`src/rtl/row_scan_pkg.sv`:
```
// Shared LED-panel definitions: scan state encoding and address-width helper.
package row_scan_pkg;

    typedef enum logic [2:0] {
        ST_IDLE,
        ST_PRELOAD,
        ST_BLANK,
        ST_LATCH,
        ST_DISPLAY
    } scan_state_t;

    // Row address width for n rows, never less than one bit.
    function automatic int clog2_min1(input int n);
        int w;
        w = 1;
        while ((1 << w) < n) w++;
        return w;
    endfunction

endpackage

```
`src/rtl/row_scan_if.sv`:
```
// Row-scan control bundle between the panel sequencer and its column shifter/panel.
interface row_scan_if
#(
    parameter int ROWS    = 16,
    parameter int DWELL_W = 8
);
    import row_scan_pkg::*;

    localparam int ROW_W = clog2_min1(ROWS);

    logic               en;
    logic               dir;
    logic [DWELL_W-1:0] dwell;
    logic               shift_done;
    logic [ROW_W-1:0]   row;
    logic               oe_n;
    logic               lat;
    logic               shift_start;
    logic               frame_start;

    modport master (
        output en, dir, dwell, shift_done,
        input  row, oe_n, lat, shift_start, frame_start
    );

    modport slave (
        input  en, dir, dwell, shift_done,
        output row, oe_n, lat, shift_start, frame_start
    );

endinterface

```
`src/rtl/row_scan_dwell_timer.sv`:
```
// Per-row display timer: down-counter loaded on DISPLAY entry, expires on its last cycle.
module row_scan_dwell_timer
#(
    parameter int W = 8
) (
    input  logic         clk_in,
    input  logic         rst_n,
    input  logic         load,
    input  logic [W-1:0] load_val,
    input  logic         count,
    output logic         expired
);
    logic [W-1:0] cnt;

    always_ff @(posedge clk_in or negedge rst_n) begin
        if (!rst_n) begin
            cnt <= '0;
        end else if (load) begin
            cnt <= load_val;
        end else if (count && (cnt != '0)) begin
            cnt <= cnt - 1'b1;
        end
    end

    // cnt holds the cycles still owed including the current one.
    assign expired = (cnt <= W'(1));

endmodule

```
`src/rtl/row_scan.sv`:
```
// LED panel row sequencer: blanks, latches and displays one row at a time.
//   state   | meaning
//   IDLE    | parked, panel blanked
//   PRELOAD | first row's column data being shifted
//   BLANK   | one-cycle blank before latching
//   LATCH   | latch strobe, row address advanced
//   DISPLAY | row lit for dwell cycles and until the next row is shifted
module row_scan
    import row_scan_pkg::*;
#(
    parameter int ROWS    = 16,
    parameter int DWELL_W = 8
) (
    input  logic      clk_in,
    input  logic      rst_n,
    row_scan_if.slave bus
);
    localparam int               ROW_W    = clog2_min1(ROWS);
    localparam logic [ROW_W-1:0] LAST_ROW = ROW_W'(ROWS - 1);

    scan_state_t        state, state_nx;
    logic [ROW_W-1:0]   row_q, nxt_q, nxt_adv;
    logic               oe_n_q, lat_q, shift_start_q, frame_start_q;
    logic               done_q;
    logic [DWELL_W-1:0] dwell_eff;
    logic               expired;

    always_ff @(posedge clk_in or negedge rst_n) begin
        if (!rst_n) state <= ST_IDLE;
        else        state <= state_nx;
    end

    always_comb begin
        state_nx = state;
        case (state)
            ST_IDLE:    if (bus.en) state_nx = ST_PRELOAD;
            ST_PRELOAD: if (bus.shift_done) state_nx = ST_BLANK;
            ST_BLANK:   state_nx = ST_LATCH;
            ST_LATCH:   state_nx = ST_DISPLAY;
            ST_DISPLAY: if (expired && (done_q || bus.shift_done))
                            state_nx = bus.en ? ST_BLANK : ST_IDLE;
            default:    state_nx = ST_IDLE;
        endcase
    end

    always_comb begin
        nxt_adv = nxt_q;
        if (!bus.dir) nxt_adv = (nxt_q == LAST_ROW) ? '0 : nxt_q + 1'b1;
        else          nxt_adv = (nxt_q == '0) ? LAST_ROW : nxt_q - 1'b1;
    end

    assign dwell_eff = (bus.dwell == '0) ? DWELL_W'(1) : bus.dwell;

    // Outputs are registered from the next state so they line up with the state they describe.
    always_ff @(posedge clk_in or negedge rst_n) begin
        if (!rst_n) begin
            row_q         <= '0;
            nxt_q         <= '0;
            oe_n_q        <= 1'b1;
            lat_q         <= 1'b0;
            shift_start_q <= 1'b0;
            frame_start_q <= 1'b0;
            done_q        <= 1'b0;
        end else begin
            oe_n_q        <= (state_nx != ST_DISPLAY);
            lat_q         <= (state_nx == ST_LATCH);
            shift_start_q <= ((state_nx == ST_PRELOAD) && (state != ST_PRELOAD)) ||
                             ((state_nx == ST_DISPLAY) && (state != ST_DISPLAY));
            frame_start_q <= (state == ST_LATCH) && (nxt_q == '0);
            if (state == ST_LATCH) begin
                row_q  <= nxt_q;
                nxt_q  <= nxt_adv;
                done_q <= 1'b0;
            end else if ((state == ST_DISPLAY) && bus.shift_done) begin
                done_q <= 1'b1;
            end
        end
    end

    row_scan_dwell_timer #(.W(DWELL_W)) u_dwell_timer (
        .clk_in   (clk_in),
        .rst_n    (rst_n),
        .load     (state == ST_LATCH),
        .load_val (dwell_eff),
        .count    (state == ST_DISPLAY),
        .expired  (expired)
    );

    assign bus.row         = row_q;
    assign bus.oe_n        = oe_n_q;
    assign bus.lat         = lat_q;
    assign bus.shift_start = shift_start_q;
    assign bus.frame_start = frame_start_q;

endmodule

```
`src/flat_wrapper.sv`:
```
// flat-port wrapper written by rule: the top's interface ports become plain ports
module row_scan_flat import row_scan_pkg::*;
#(
    parameter int ROWS    = 16,
    parameter int DWELL_W = 8
)
  (clk_in, rst_n, bus_en, bus_dir, bus_dwell, bus_shift_done, bus_row, bus_oe_n, bus_lat, bus_shift_start, bus_frame_start);
  row_scan_if #(.ROWS(ROWS), .DWELL_W(DWELL_W)) bus_i ();
  input  logic clk_in;
  input  logic rst_n;
  input wire logic [$bits(bus_i.en)-1:0] bus_en;
  input wire logic [$bits(bus_i.dir)-1:0] bus_dir;
  input wire logic [$bits(bus_i.dwell)-1:0] bus_dwell;
  input wire logic [$bits(bus_i.shift_done)-1:0] bus_shift_done;
  output wire logic [$bits(bus_i.row)-1:0] bus_row;
  output wire logic [$bits(bus_i.oe_n)-1:0] bus_oe_n;
  output wire logic [$bits(bus_i.lat)-1:0] bus_lat;
  output wire logic [$bits(bus_i.shift_start)-1:0] bus_shift_start;
  output wire logic [$bits(bus_i.frame_start)-1:0] bus_frame_start;
  assign bus_i.en = bus_en;
  assign bus_i.dir = bus_dir;
  assign bus_i.dwell = bus_dwell;
  assign bus_i.shift_done = bus_shift_done;
  assign bus_row = bus_i.row;
  assign bus_oe_n = bus_i.oe_n;
  assign bus_lat = bus_i.lat;
  assign bus_shift_start = bus_i.shift_start;
  assign bus_frame_start = bus_i.frame_start;
  row_scan #(.ROWS(ROWS), .DWELL_W(DWELL_W)) u_core (.clk_in(clk_in), .rst_n(rst_n), .bus(bus_i));
endmodule
```
`config.mk`:
```
export PLATFORM = ihp-sg13g2
export DESIGN_NAME = row_scan_flat
export DESIGN_NICKNAME = d
export VERILOG_FILES = /design/src/rtl/row_scan_pkg.sv /design/src/rtl/row_scan_if.sv /design/src/rtl/row_scan_dwell_timer.sv /design/src/rtl/row_scan.sv /design/src/flat_wrapper.sv
export SDC_FILE = /design/constraint.sdc
export NUM_CORES = 1
export LEC_CHECK = 0
export ABC_AREA = 1
export ABC_CLOCK_PERIOD_IN_PS = 1070
export BUFFER_PORTS_ARGS = -buffer_cell sg13g2_buf_1
export CAP_MARGIN = 15
export CORE_MARGIN = 35
export CORE_UTILIZATION = 55
export DETAILED_ROUTE_END_ITERATION = 12
export GPL_TIMING_DRIVEN = 0
export HOLD_SLACK_MARGIN = 0.05
export PLACE_DENSITY = 0.86
export RECOVER_POWER = 100
export SYNTH_ARGS = -nofsm -noshare
export SYNTH_HDL_FRONTEND = slang
export SYNTH_SLANG_ARGS = --single-unit
```
`constraint.sdc`:
```
create_clock -name clk_in -period 1.07 [get_ports clk_in]
set_input_delay 0 -clock clk_in [delete_from_list [all_inputs] [get_ports clk_in]]
set_output_delay 0 -clock clk_in [all_outputs]
set_load 0.02 [all_outputs]
```
# Yosys cells after proc, flatten, opt, wreduce, memory -nomap -nowiden
# Cells that the tools add are included.
# Widths: inputs -> output; s select.
dict set report word_totals {
  wordCells 51
  regBits 24
}
dict set report classes {
  reduce_logical 14
  n_mux 13
  n_eq_ne 11
  n_addsub 3
  magnitude_cmp 1
}
# cell n
set op_table {}
lappend op_table {{$mux 8} 3}
lappend op_table {{$pmux 3 s5} 1}
lappend op_table {{$mux 4} 3}
lappend op_table {{$eq 3x2->1 const B} 3}
lappend op_table {{$mux 3} 3}
lappend op_table {{$le 8x1->1 const B} 1}
lappend op_table {{$logic_not 8->1} 1}
lappend op_table {{$reduce_bool 8->1} 1}
lappend op_table {{$sub 8x1->8 const B} 1}
lappend op_table {{$eq 3x1->1 const B} 2}
lappend op_table {{$eq 3x3->1 const B} 2}
lappend op_table {{$logic_and 1x1->1} 6}
lappend op_table {{$ne 3x3->1 const B} 2}
lappend op_table {{$add 4x1->4 const B} 1}
lappend op_table {{$eq 4x4->1 const B} 1}
lappend op_table {{$logic_not 4->1} 1}
lappend op_table {{$reduce_bool 2->1} 2}
lappend op_table {{$sub 4x1->4 const B} 1}
lappend op_table {{$logic_not 3->1} 1}
lappend op_table {{$ne 3x1->1 const B} 1}
lappend op_table {{$logic_or 1x1->1} 2}
lappend op_table {{$mux 1} 2}
lappend op_table {{$mux 2} 1}

# Longest topological paths before layout
# Gate-level depths: netlist of the first run.
dict set report logic_depth {
  ltp_word 7
  ltp_mapped 9
  mapped_depth_nobuf 9
}

# Modules after synthesis
# Synthesis of the first run repeated with hierarchy kept, for this count alone.
dict set report hier_totals {
  hier_cells 158
  area_unflattened_um2 2317.0
}
# module instances area_each_um2 seq_area_each_um2 cells_per_inst
set modules_own_cells {}
lappend modules_own_cells {row_scan 1 1344.5 783.8 81}
lappend modules_own_cells {row_scan_dwell_timer 1 972.5 391.9 77}

# Worst setup path before layout of the first run
# No wires, ideal clock.
dict set report synth_timing {
  path_kind {register to register}
  from {reg u_core.u_dwell_timer.cnt[0]}
  to {reg u_core.u_dwell_timer.cnt[6]}
  path_slack_ps 187
  t_required_ps 953
  arrival_ps 766
  n_path_buf 0
  setup_time_ps 117
  stages_incl_launch_ff 10
  path_cell_list {dfrbpq_1 -> nor2_2 -> nand2_2 -> nor2_2 -> nand2_2 -> nand2_2 -> nand2_2 -> inv_4 -> nand2_1 -> nand2_1}
}
dict set report synth_between {
  elab_chain_len 3
  word_cells_on_any_way 6
  classes_between {add/sub: 1; mux: 2; reduce/logical: 3}
}
# element line_no
set synth_lines {}
lappend synth_lines {{from (decl)} row_scan_dwell_timer.sv:13} ;# logic [W-1:0] cnt;
lappend synth_lines {{from (signal assigned)} row_scan_dwell_timer.sv:19} ;# cnt <= load_val;
lappend synth_lines {{from (signal assigned)} row_scan_dwell_timer.sv:21} ;# cnt <= cnt - 1'b1;
lappend synth_lines {{$sub 8x1->8 or $reduce_bool 8->1 (tied branches)} {row_scan_dwell_timer.sv:21, row_scan_dwell_timer.sv:20}}
lappend synth_lines {{$mux 8 or $logic_and 1x1->1 (tied branches)} row_scan_dwell_timer.sv:20} ;# end else if (count && (cnt != '0)) begin
lappend synth_lines {{$mux 8 or $reduce_bool 2->1 (tied branches)} -}
# Parallel ways exist; a longest one is shown, timed or not. The select of a mux whose other input is x is not followed.
# A chain may end at the register's enable or synchronous reset.

# Worst setup path in the final report of the first run
dict set report layout_timing {
  from {reg u_core.state[2]}
  to {reg u_core.row_q[2], in the netlist u_core.bus.row[2]}
}
dict set report layout_between {
  elab_chain_len 1
}
# element line_no
set layout_lines {}
lappend layout_lines {{from (decl)} row_scan.sv:21} ;# scan_state_t state, state_nx;
lappend layout_lines {{from (signal assigned)} row_scan.sv:30} ;# else state <= state_nx;
lappend layout_lines {{$eq 3x2->1} row_scan.sv:70} ;# if (state == ST_LATCH) begin
lappend layout_lines {{to (signal assigned)} row_scan.sv:71} ;# row_q <= nxt_q;
lappend layout_lines {{to (decl)} row_scan.sv:22} ;# logic [ROW_W-1:0] row_q, nxt_q, nxt_adv;
# No other way between the ends.

==> results.yml, run 1 <==
sta:
  slew_headroom: 0.904
  drv_fanout: 0
  setup_tns_ps: 0
  min_period_ps: 1000
  min_period_over_period: 0.938
  report.final.setup_viol: 0
  rsz0062_at_grt: "false"
  skew_ps: 8.79
  tightest_slew_ps: 241
  fmax_ghz: 0.997
  final_max_slew_viol_count: 0
  hold_viol: 0
worst_setup_path:
  worstSetupPathType: "reg -> reg"
  critPathMaxFanout: 8
  startpoint_type: "flip-flop"
  arrival_ps: 1080
  crit_path_end_kind: "flip-flop"
  reg2reg_depth: 8
  critPathRequiredTime_ps: 1150
  critPathLaunch: "u_core.state[2]"
  timing.rr.end: "u_core.bus.row[2]"
  reg2reg_slack_ps: 70
  rr_startpoint: "u_core.state[2]"
cells_and_area:
  diodes: 0
  drive_above_1_share: 0.152
  design_area_mm2: 0.00272
  final_util: 0.710
  layout.nets: 212
  instances_no_fill: 197
  layout-area-overhead-vs-synth_pct: 21.3
clock_tree:
  clk_path_buf_depth: 2
  clkTransAtPathRegs_ps: 70
  numClockSinks: 24
  cts_root_buffer: "buf_2"
  htreeDepth: 2
  cts_tree: "built"
  cts_buffers: 5
  clock_latency_ps: 210
global_routing:
  grt_pass1_vias: 1167
  grt_use_total: 0.0347
  grt_first_pass_wirelength_um: 7110
  antenna_found_initial: 0
  grt_overflow_total: 0
  grt_max_degree: 9
placement:
  gp_congestion: 0.497
  placed_cells: 176
  port_buffers: 20
  dpl.hpwl_um: 3530
  dpl_cell_area_mm2: 0.00244
floorplanning:
  die_area_mm2: 0.0179
  fp.dieH_um: 134
  ios: 21
  start_util: 0.585
  num_rows: 16
  die_w_um: 134
  core_mm2: 0.00383
  nWellTaps: 0
logic_synthesis:
  avgSynthCellArea_um2: 15.1
  yosys_warnings: 1
  yosysSeqAreaShare: 0.524
  synth_cell_types: 22
  synthesis.area_mm2: 0.00224
  yosysTopAreaCellShare: 0.524
  syn_nets: 162
  synth.largest_area_cell: "dfrbpq_1"
  synth_area_leaders: "dfrbpq_1 52%, nand2_1 12%, o21ai_1 5.3%"
  syn_inst: 149
  ys_ff_latch: 24
power_and_ir_drop:
  ir_drop_v: 0.00417
  power.leakage_nw: 83.9
  power_mw: 1.48
  powerDensity_mw_per_mm2: 545
worst_hold_path:
  min-delay-path-class: "in -> reg"
  hold_depth: 5
  min_from: "bus_dwell[3]"
  holdPathEnd: "u_core.u_dwell_timer.cnt[3]"
status:
  status: "finished, final reports clean"
detailed_routing:
  postRouteWirelength_um: 4450
  vias: 1144
  ant_nets: 0
  wl_per_cell_um: 22.6
  drt_iter0_drc: 50
  first_pass_iters: 4
  viasPerCell: 5.81
  drc: 0
run:
  max_cap_viol_count: 0
-- worst max-delay path: stages (launching register included) --
cell	delay, ps
dfrbpq_1	240
nor2_2	70
nand2_2	50
buf_4	100
buf_4	110
buf_4	100
buf_4	110
nand2_1	60
o21ai_1	40
-- flip-flops by register name, summed over array words and instances (netlist names) --
name	flops
u_core.bus.frame_start	1
u_core.bus.lat	1
u_core.bus.oe_n	1
u_core.bus.row	4
u_core.bus.shift_start	1
u_core.done_q	1
u_core.nxt_q	4
u_core.state	3
u_core.u_dwell_timer.cnt	8
-- cell usage in the layout (no fill, tap or decap) --
master         netlist  routed
inv_1               19      18
buf_2                0       5
nor3_2               1       2
buf_4                2       7
dlygate4sd3_1        0       7
o21ai_1             13      13
a221oi_1             1       1
nand2b_1             3       3
inv_4                1       1
dfrbpq_2             0       4
nor4_1               1       1
nand4_1              2       2
dfrbpq_1            24      20
nor2_1               7       6
buf_1                0      31
nor2_2               3       4
a21oi_1              7       7
xnor2_1              5       5
nor3_1               5       4
nand3b_1             1       1
inv_2                1       2
mux2_1               1       1
nand2_2              5       5
nand2_1             38      38
nand3_1              8       8
nor2b_1              1       1
-- metal layers --
layer   share of wire  wire length [µm]  GRT usage  vias to the layer above
Metal1              -                 -          -                      597
Metal2           0.52              2310     0.0887                      515
Metal3           0.45              2000     0.0537                       32
Metal4          0.030               134          0                        0
Metal5              0                 0          0                        -
-- how the worst max path moves through the flow --
stage | slack [ps] | end | depth (start not counted)
floorplan | 190 | u_core.u_dwell_timer.cnt[6] | 9
global placement | 70 | u_core.u_dwell_timer.cnt[3] | 9
detailed placement | -250 | u_core.bus.frame_start | 8
CTS | 20 | u_core.u_dwell_timer.cnt[5] | 10
global route | 4 | u_core.u_dwell_timer.cnt[4] | 9
finish | 70 | u_core.bus.row[2] | 8
-- final cells by class --
class | instances | area, µm²
Buffer | 2 | 29.0
Timing Repair Buffer | 43 | 412
Inverter | 21 | 123
Multi-Input combinational cell | 102 | 927
Sequential cell | 24 | 1180
Clock buffer | 5 | 45.4
Fill cell | 191 | 1110
-- per-stage QoR --
step	setup WS, ps	hold slack [ps]
2_1_floorplan	187	97.0
3_3_place_gp	70.6	184
3_5_place_dp	-247	193
4_1_cts	19.5	50.0
5_1_grt	4.31	57.2
6_report	66.7	50.4
-- synth_stat cells (all sizes together) --
cell type and number:
dfrbpq 24, a21oi 7, nand3 8, nor3 6
xnor2 5, mux2 1, nor4 1, inv 21
nor2 10, nand3b 1, buf 2, nor2b 1
nand2b 3, o21ai 13, nand2 43, a221oi 1
nand4 2
-- timing repair --
action,4_1_cts,5_1_grt
pin swaps,2,4
hold buffers,7,0
gates resized for setup,8,9
endpoints found under the hold margin,8,0
setup buffers,2,7
endpoints found under the setup margin,16,10
-- cells by family (layout without fill, tap and decap cells) --
| family | Yosys count | in the layout | share of synthesized area |
|---|---|---|---|
| xor+xnor | 5 | 5 | 0.0324 |
| mux | 1 | 1 | 0.00809 |
| compound gates | 21 | 21 | 0.0874 |
| flops | 24 | 24 | 0.524 |
| simple gates | 75 | 75 | 0.281 |
| buf+inv | 23 | 71 | 0.0672 |
-- power breakdown --
part	internal [mW]	total, mW	switching (mW)
clock	0.0936	0.274	0.180
combinational	0.0253	0.0499	0.0245
sequential	1.16	1.16	0
total	1.28	1.48	0.204
Power figures use the tool's default switching activity.
==> run 2, diff against run 1 <==
--- a/config.mk
+++ b/config.mk
@@ -10,12 +10,14 @@
 export BUFFER_PORTS_ARGS = -buffer_cell sg13g2_buf_1
 export CAP_MARGIN = 15
 export CORE_MARGIN = 35
-export CORE_UTILIZATION = 55
+export CORE_UTILIZATION = 40
 export DETAILED_ROUTE_END_ITERATION = 12
 export GPL_TIMING_DRIVEN = 0
 export HOLD_SLACK_MARGIN = 0.05
-export PLACE_DENSITY = 0.86
+export MAX_ROUTING_LAYER = Metal4
+export PLACE_DENSITY = 0.66
 export RECOVER_POWER = 100
 export SYNTH_ARGS = -nofsm -noshare
 export SYNTH_HDL_FRONTEND = slang
+export SYNTH_HIERARCHICAL = 1
 export SYNTH_SLANG_ARGS = --single-unit
==> results.yml, run 2 <==
detailed_routing:
  postRouteWirelength_um: 4470
  wl_per_cell_um: 22.7
  drt_iter0_drc: 90
  ant_nets: 0
  first_pass_iters: 4
  vias: 1116
  viasPerCell: 5.66
  drc: 0
worst_setup_path:
  crit_chain: "inv_4, nand3_1, buf_8, buf_1, buf_8, buf_2, o21ai_1"
  slowest_delay_ps: 200
  cp_slowest_cell: "dfrbpq_2"
  worst-path-buf-inv: 5
  critPathRequiredTime_ps: 1130
  crit_path_end_kind: "flip-flop"
  critPathMaxFanout: 8
  startpoint_type: "flip-flop"
  arrival_ps: 1100
  crit_family: "buffers and inverters"
  worstSetupPathType: "reg -> reg"
  cpMostUsedCell: "buf_8"
  reg2reg_slack_ps: 30
run:
  max_cap_viol_count: 0
logic_synthesis:
  yosys_warnings: 5
  synth_comb_area_leader: "simple AND/OR/NAND/NOR gates"
  yosysTopAreaCellShare: 0.507
  synth.largest_area_cell: "dfrbpq_1"
  syn_nets: 171
  syn_inst: 158
  synth_common_cells: "42 x nand2_1, 24 x dfrbpq_1, 19 x nand3_1"
  avgSynthCellArea_um2: 14.7
  synth_cell_types: 21
  synth-simple-area-share: 0.341
  synthXorXnorAreaFrac: 0.0188
  synthesis.area_mm2: 0.00232
  synth_compound_area_frac: 0.0626
  ys_ff_latch: 24
  synth_area_leaders: "dfrbpq_1 51%, nand2_1 13%, nand3_1 7.4%"
  yosysMostFrequentCell: "nand2_1"
  ys.flop_type: "dfrbpq_1"
  muxShareOfSynthArea: 0
  yosysSeqAreaShare: 0.507
clock_tree:
  clkTransAtPathRegs_ps: 50
  cts_buffers: 5
  cts_root_buffer: "buf_4"
  clock_latency_ps: 190
  htreeDepth: 2
  clk_path_buf_depth: 2
  cts_tree: "built"
  numClockSinks: 24
sta:
  slew_headroom: 0.908
  final_max_slew_viol_count: 0
  min_period_ps: 1040
  fmax_ghz: 0.963
  drv_fanout: 0
  report.final.setup_viol: 0
  skew_ps: 4.94
  tightest_slew_ps: 231
  rsz0062_at_grt: "true"
  min_period_over_period: 0.970
  hold_ws_ps: 72.7
  hold_viol: 0
cells_and_area:
  fillers: 324
  multi_input_area_um2: 978
  diodes: 0
  largest_register_ffs: 8
  layout.nets: 212
  regArea_mm2: 0.00118
  layout-area-overhead-vs-synth_pct: 20.1
  final_util: 0.511
  regMostFlops: "u_core/u_dwell_timer/cnt"
  drive_above_1_share: 0.152
  instances_no_fill: 197
  final_common_cell: "nand2_1"
  final_cell_mix: "42 x nand2_1, 26 x buf_1, 20 x dfrbpq_1"
power_and_ir_drop:
  ir_drop_v: 0.00197
  power.leakage_nw: 181
  powerDensity_mw_per_mm2: 564
  power_mw: 1.57
floorplanning:
  start_util: 0.425
  num_rows: 19
  die_w_um: 146
  fp.dieH_um: 146
  ios: 21
  die_area_mm2: 0.0213
  core_mm2: 0.00545
  nWellTaps: 0
worst_hold_path:
  min-delay-path-class: "in -> reg"
global_routing:
  grt_overflow_total: 0
  grt_max_degree: 9
  antenna_found_initial: 0
  grt_pass1_vias: 1161
  grt_first_pass_wirelength_um: 7060
  grt_use_total: 0.0395
placement:
  placed_cells: 185
  dpl.hpwl_um: 3450
  port_buffers: 20
  gp_congestion: 0.574
status:
  status: "finished, final reports clean"
[run 2: cell types whose count changed in the layout (fill, tap and decap cells not counted), sizes merged, moves of 2 or more]
cell and delta:
nand3 +11, buf -5, nand2 +4, o21ai -4
inv -3, dlygate4sd3 -2, nand2b +2, nor2 +2
xnor2 -2
[run 2: power breakdown]
| group | internal, mW | total, mW | switching, mW |
|---|---|---|---|
| Sequential | 1.16 | 1.16 | 0 |
| Combinational | 0.0226 | 0.0461 | 0.0235 |
| Clock | 0.172 | 0.360 | 0.188 |
[run 2: final timing paths]
| check | start | endpoint | depth (start not counted) |
|---|---|---|---|
| worst max-delay path | u_core/state[2] | u_core/bus.row[2] | 7 |
| worst min-delay path | bus_dwell[5] | u_core/u_dwell_timer/cnt[5] | 4 |
| worst max register to register | u_core/state[2] | u_core/bus.row[2] | 7 |
| worst min register to register | u_core/nxt_q[3] | u_core/bus.frame_start | 1 |
| max in group asynchronous | rst_n | u_core/bus.oe_n | 3 |
| min in group asynchronous | rst_n | u_core/u_dwell_timer/cnt[7] | 2 |
[run 2: repair_timing]
| action | CTS | global route |
|---|---|---|
| setup buffers | 0 | 2 |
| gates resized for setup | 5 | 13 |
| pin swaps | 1 | 5 |
| hold buffers | 5 | 0 |
| hold endpoints to repair | 7 | 0 |
| endpoints found under the setup margin | 6 | 6 |
[run 2: kinds of logic after synthesis]
logic type      count (synthesis)
compound gates                 16
xor+xnor                        3
buf+inv                        22
flops                          24
simple gates                   93
[run 2: worst min-delay path: cells and delay by family]
| family | cells | cell delay, ps |
|---|---|---|
| AND/OR/NAND/NOR | 2 | 120 |
| buffers and inverters | 1 | 60 |
| AO/OA/AOI/OAI | 1 | 60 |
[run 2: layout make-up]
cell class              count  area share
flip-flops and latches     24       0.425
multi-input cells         112       0.351
repair buffers             34       0.125
inverters                  18      0.0437
plain buffers               4      0.0287
clock buffers               5      0.0261
[run 2: metrics by stage]
stage                     cell area [µm²]  setup WS [ps]  TNS, ps
after global routing                 2780          -44.3     -124
after CTS                            2680         0.0643        0
after detailed placement             2510          -77.9     -381
final                                2780           32.0        0
after floorplan                      2320            165        0
after global placement               2460           59.8        0
[run 2: layer usage]
layer   up-vias  part of all wire  wire length [µm]  global-route usage
Metal1      606                 -                 -                   -
Metal2      496              0.58              2600              0.0725
Metal4        0             0.011                49                   0
Metal3       14              0.41              1820              0.0447
Metal5        -                 0                 0                   -
==> run 3, diff against run 2 <==
--- a/config.mk
+++ b/config.mk
@@ -12,7 +12,6 @@
 export CORE_MARGIN = 35
 export CORE_UTILIZATION = 40
 export DETAILED_ROUTE_END_ITERATION = 12
-export GPL_TIMING_DRIVEN = 0
 export HOLD_SLACK_MARGIN = 0.05
 export MAX_ROUTING_LAYER = Metal4
 export PLACE_DENSITY = 0.66
==> results.yml, run 3 (synthesis gave the netlist of run 2 again) <==
detailed_routing:
  drt_iter0_drc: 71
  wl_metal2_um: 2330
  wl_per_cell_um: 21.4
  vias: 1134
  wl_metal3_um: 1780
  ant_nets: 0
  postRouteWirelength_um: 4210
  wl_metal4_um: 90
  drc: 0
  viasPerCell: 5.76
  first_pass_iters: 4
run:
  max_cap_viol_count: 0
worst_setup_path:
  critPathRequiredTime_ps: 1150
  crit_path_end_kind: "flip-flop"
  reg2reg_depth: 7
  rr_startpoint: "u_core/state[2]"
  timing.rr.end: "u_core/nxt_q[3]"
  reg2reg_slack_ps: 100
  worstSetupPathType: "reg -> reg"
  startpoint_type: "flip-flop"
  arrival_ps: 1050
  critPathMaxFanout: 8
cells_and_area:
  final_cell_mix: "42 x nand2_1, 30 x buf_1, 23 x dfrbpq_1"
  drive_above_1_share: 0.117
  regMostFlops: "u_core/u_dwell_timer/cnt"
  layout-area-overhead-vs-synth_pct: 15.3
  largest_register_ffs: 8
  diodes: 0
  layout.nets: 212
  final_common_cell: "nand2_1"
sta:
  skew_ps: 3.28
  hold_viol: 0
  min_period_over_period: 0.909
  report.final.setup_viol: 0
  fmax_ghz: 1.03
  rsz0062_at_grt: "false"
  setup_tns_ps: 0
  slew_headroom: 0.912
  min_period_ps: 972
  tightest_slew_ps: 220
  drv_fanout: 0
  final_max_slew_viol_count: 0
  post-route-worst-setup-slack_ps: 97.9
power_and_ir_drop:
  power_mw: 1.56
  powerDensity_mw_per_mm2: 583
  pwr-share-seq: 0.747
  clkPwrFrac: 0.226
  internal_power_mw: 1.36
  power.leakage_nw: 187
  p_sw_mw: 0.202
  switching_share: 0.129
  ir_drop_v: 0.00467
  p_comb_frac: 0.027
worst_hold_path:
  min_from: "bus_dwell[4]"
  hold_depth: 3
  holdPathEnd: "u_core/u_dwell_timer/cnt[4]"
  min-delay-path-class: "in -> reg"
global_routing:
  antenna_found_initial: 0
  grt_max_degree: 9
  grt_overflow_total: 0
  grt_first_pass_wirelength_um: 6490
  grt_pass1_vias: 1106
  grt_use_total: 0.0369
floorplanning:
  ios: 21
  die_area_mm2: 0.0213
  die_w_um: 146
  fp.dieH_um: 146
  nWellTaps: 0
  num_rows: 19
  start_util: 0.425
  core_mm2: 0.00545
clock_tree:
  numClockSinks: 24
  cts_root_buffer: "buf_4"
  htreeDepth: 2
  clk_path_buf_depth: 2
  cts_buffers: 5
  clkTransAtPathRegs_ps: 40
  clock_latency_ps: 190
  cts_tree: "built"
placement:
  dpl_worst_slack_ps: -3.43
  gp_congestion: 0.574
  dpl.hpwl_um: 3390
  port_buffers: 20
status:
  status: "finished, final reports clean"
[run 3: changes by cell type in the layout (fill, tap and decap cells not counted), sizes merged]
cell / previous run / this run
buf: 38 / 39
dlygate4sd3: 5 / 4
[run 3: worst max-delay path by stage]
stage                    start                           to  slack (ps)  cells after the start
2_1_floorplan  u_core/state[2]  u_core/u_dwell_timer/cnt[0]         160                      9
3_3_place_gp   u_core/state[2]              u_core/nxt_q[3]          60                      8
3_5_place_dp   u_core/state[1]              u_core/nxt_q[3]          -3                      7
4_1_cts        u_core/state[1]              u_core/nxt_q[3]          20                      6
5_1_grt        u_core/state[2]  u_core/u_dwell_timer/cnt[3]          20                      8
6_report       u_core/state[2]              u_core/nxt_q[3]         100                      7
[run 3: per-stage QoR]
step / cell area, µm² / cells / util / hold slack, ps
2_1_floorplan: 2320 / 158 / - / 97.0
3_3_place_gp: 2480 / 184 / 0.456 / 188
3_5_place_dp: 2480 / 184 / 0.456 / 191
4_1_cts: 2620 / 193 / 0.481 / 68.7
5_1_grt: 2670 / 197 / 0.490 / 92.9
6_report: 2670 / 197 / 0.490 / 61.9
[run 3: power groups by stage]
stage | Sequential, mW | Clock [mW] | Combinational [mW]
final | 1.16 | 0.352 | 0.0419
after detailed placement | 1.18 | 0 | 0.0334
after CTS | 1.16 | 0.361 | 0.0425
after global placement | 1.18 | 0 | 0.0324
after floorplan | 1.18 | 0 | 0.00626
after global routing | 1.16 | 0.385 | 0.0456
[run 3: cell type report]
type,count,area (µm²)
fill,319,2780
clock buffer,5,72.6
sequential,24,1180
inverter,18,111
multi-input combinational,112,971
timing repair buffer,38,339
[run 3: worst max-delay path, stage by stage (launching register included)]
cell	delay, ps
dfrbpq_1	220
inv_4	40
nand3_1	150
buf_2	160
buf_4	110
nor2_2	60
nand3_1	90
nand2_1	40
[run 3: per-layer routing]
layer,global-route usage,part of all wire
Metal2,0.0658,0.55
Metal3,0.0434,0.42
Metal4,0,0.021
Metal5,-,0
[run 3: repair_timing]
item	in CTS	in global routing
hold endpoints to repair	6	0
hold buffers	4	0
gates cloned	0	0
pin swaps	0	2
setup buffers	0	4
gates resized for setup	1	6
endpoints found under the setup margin	1	7
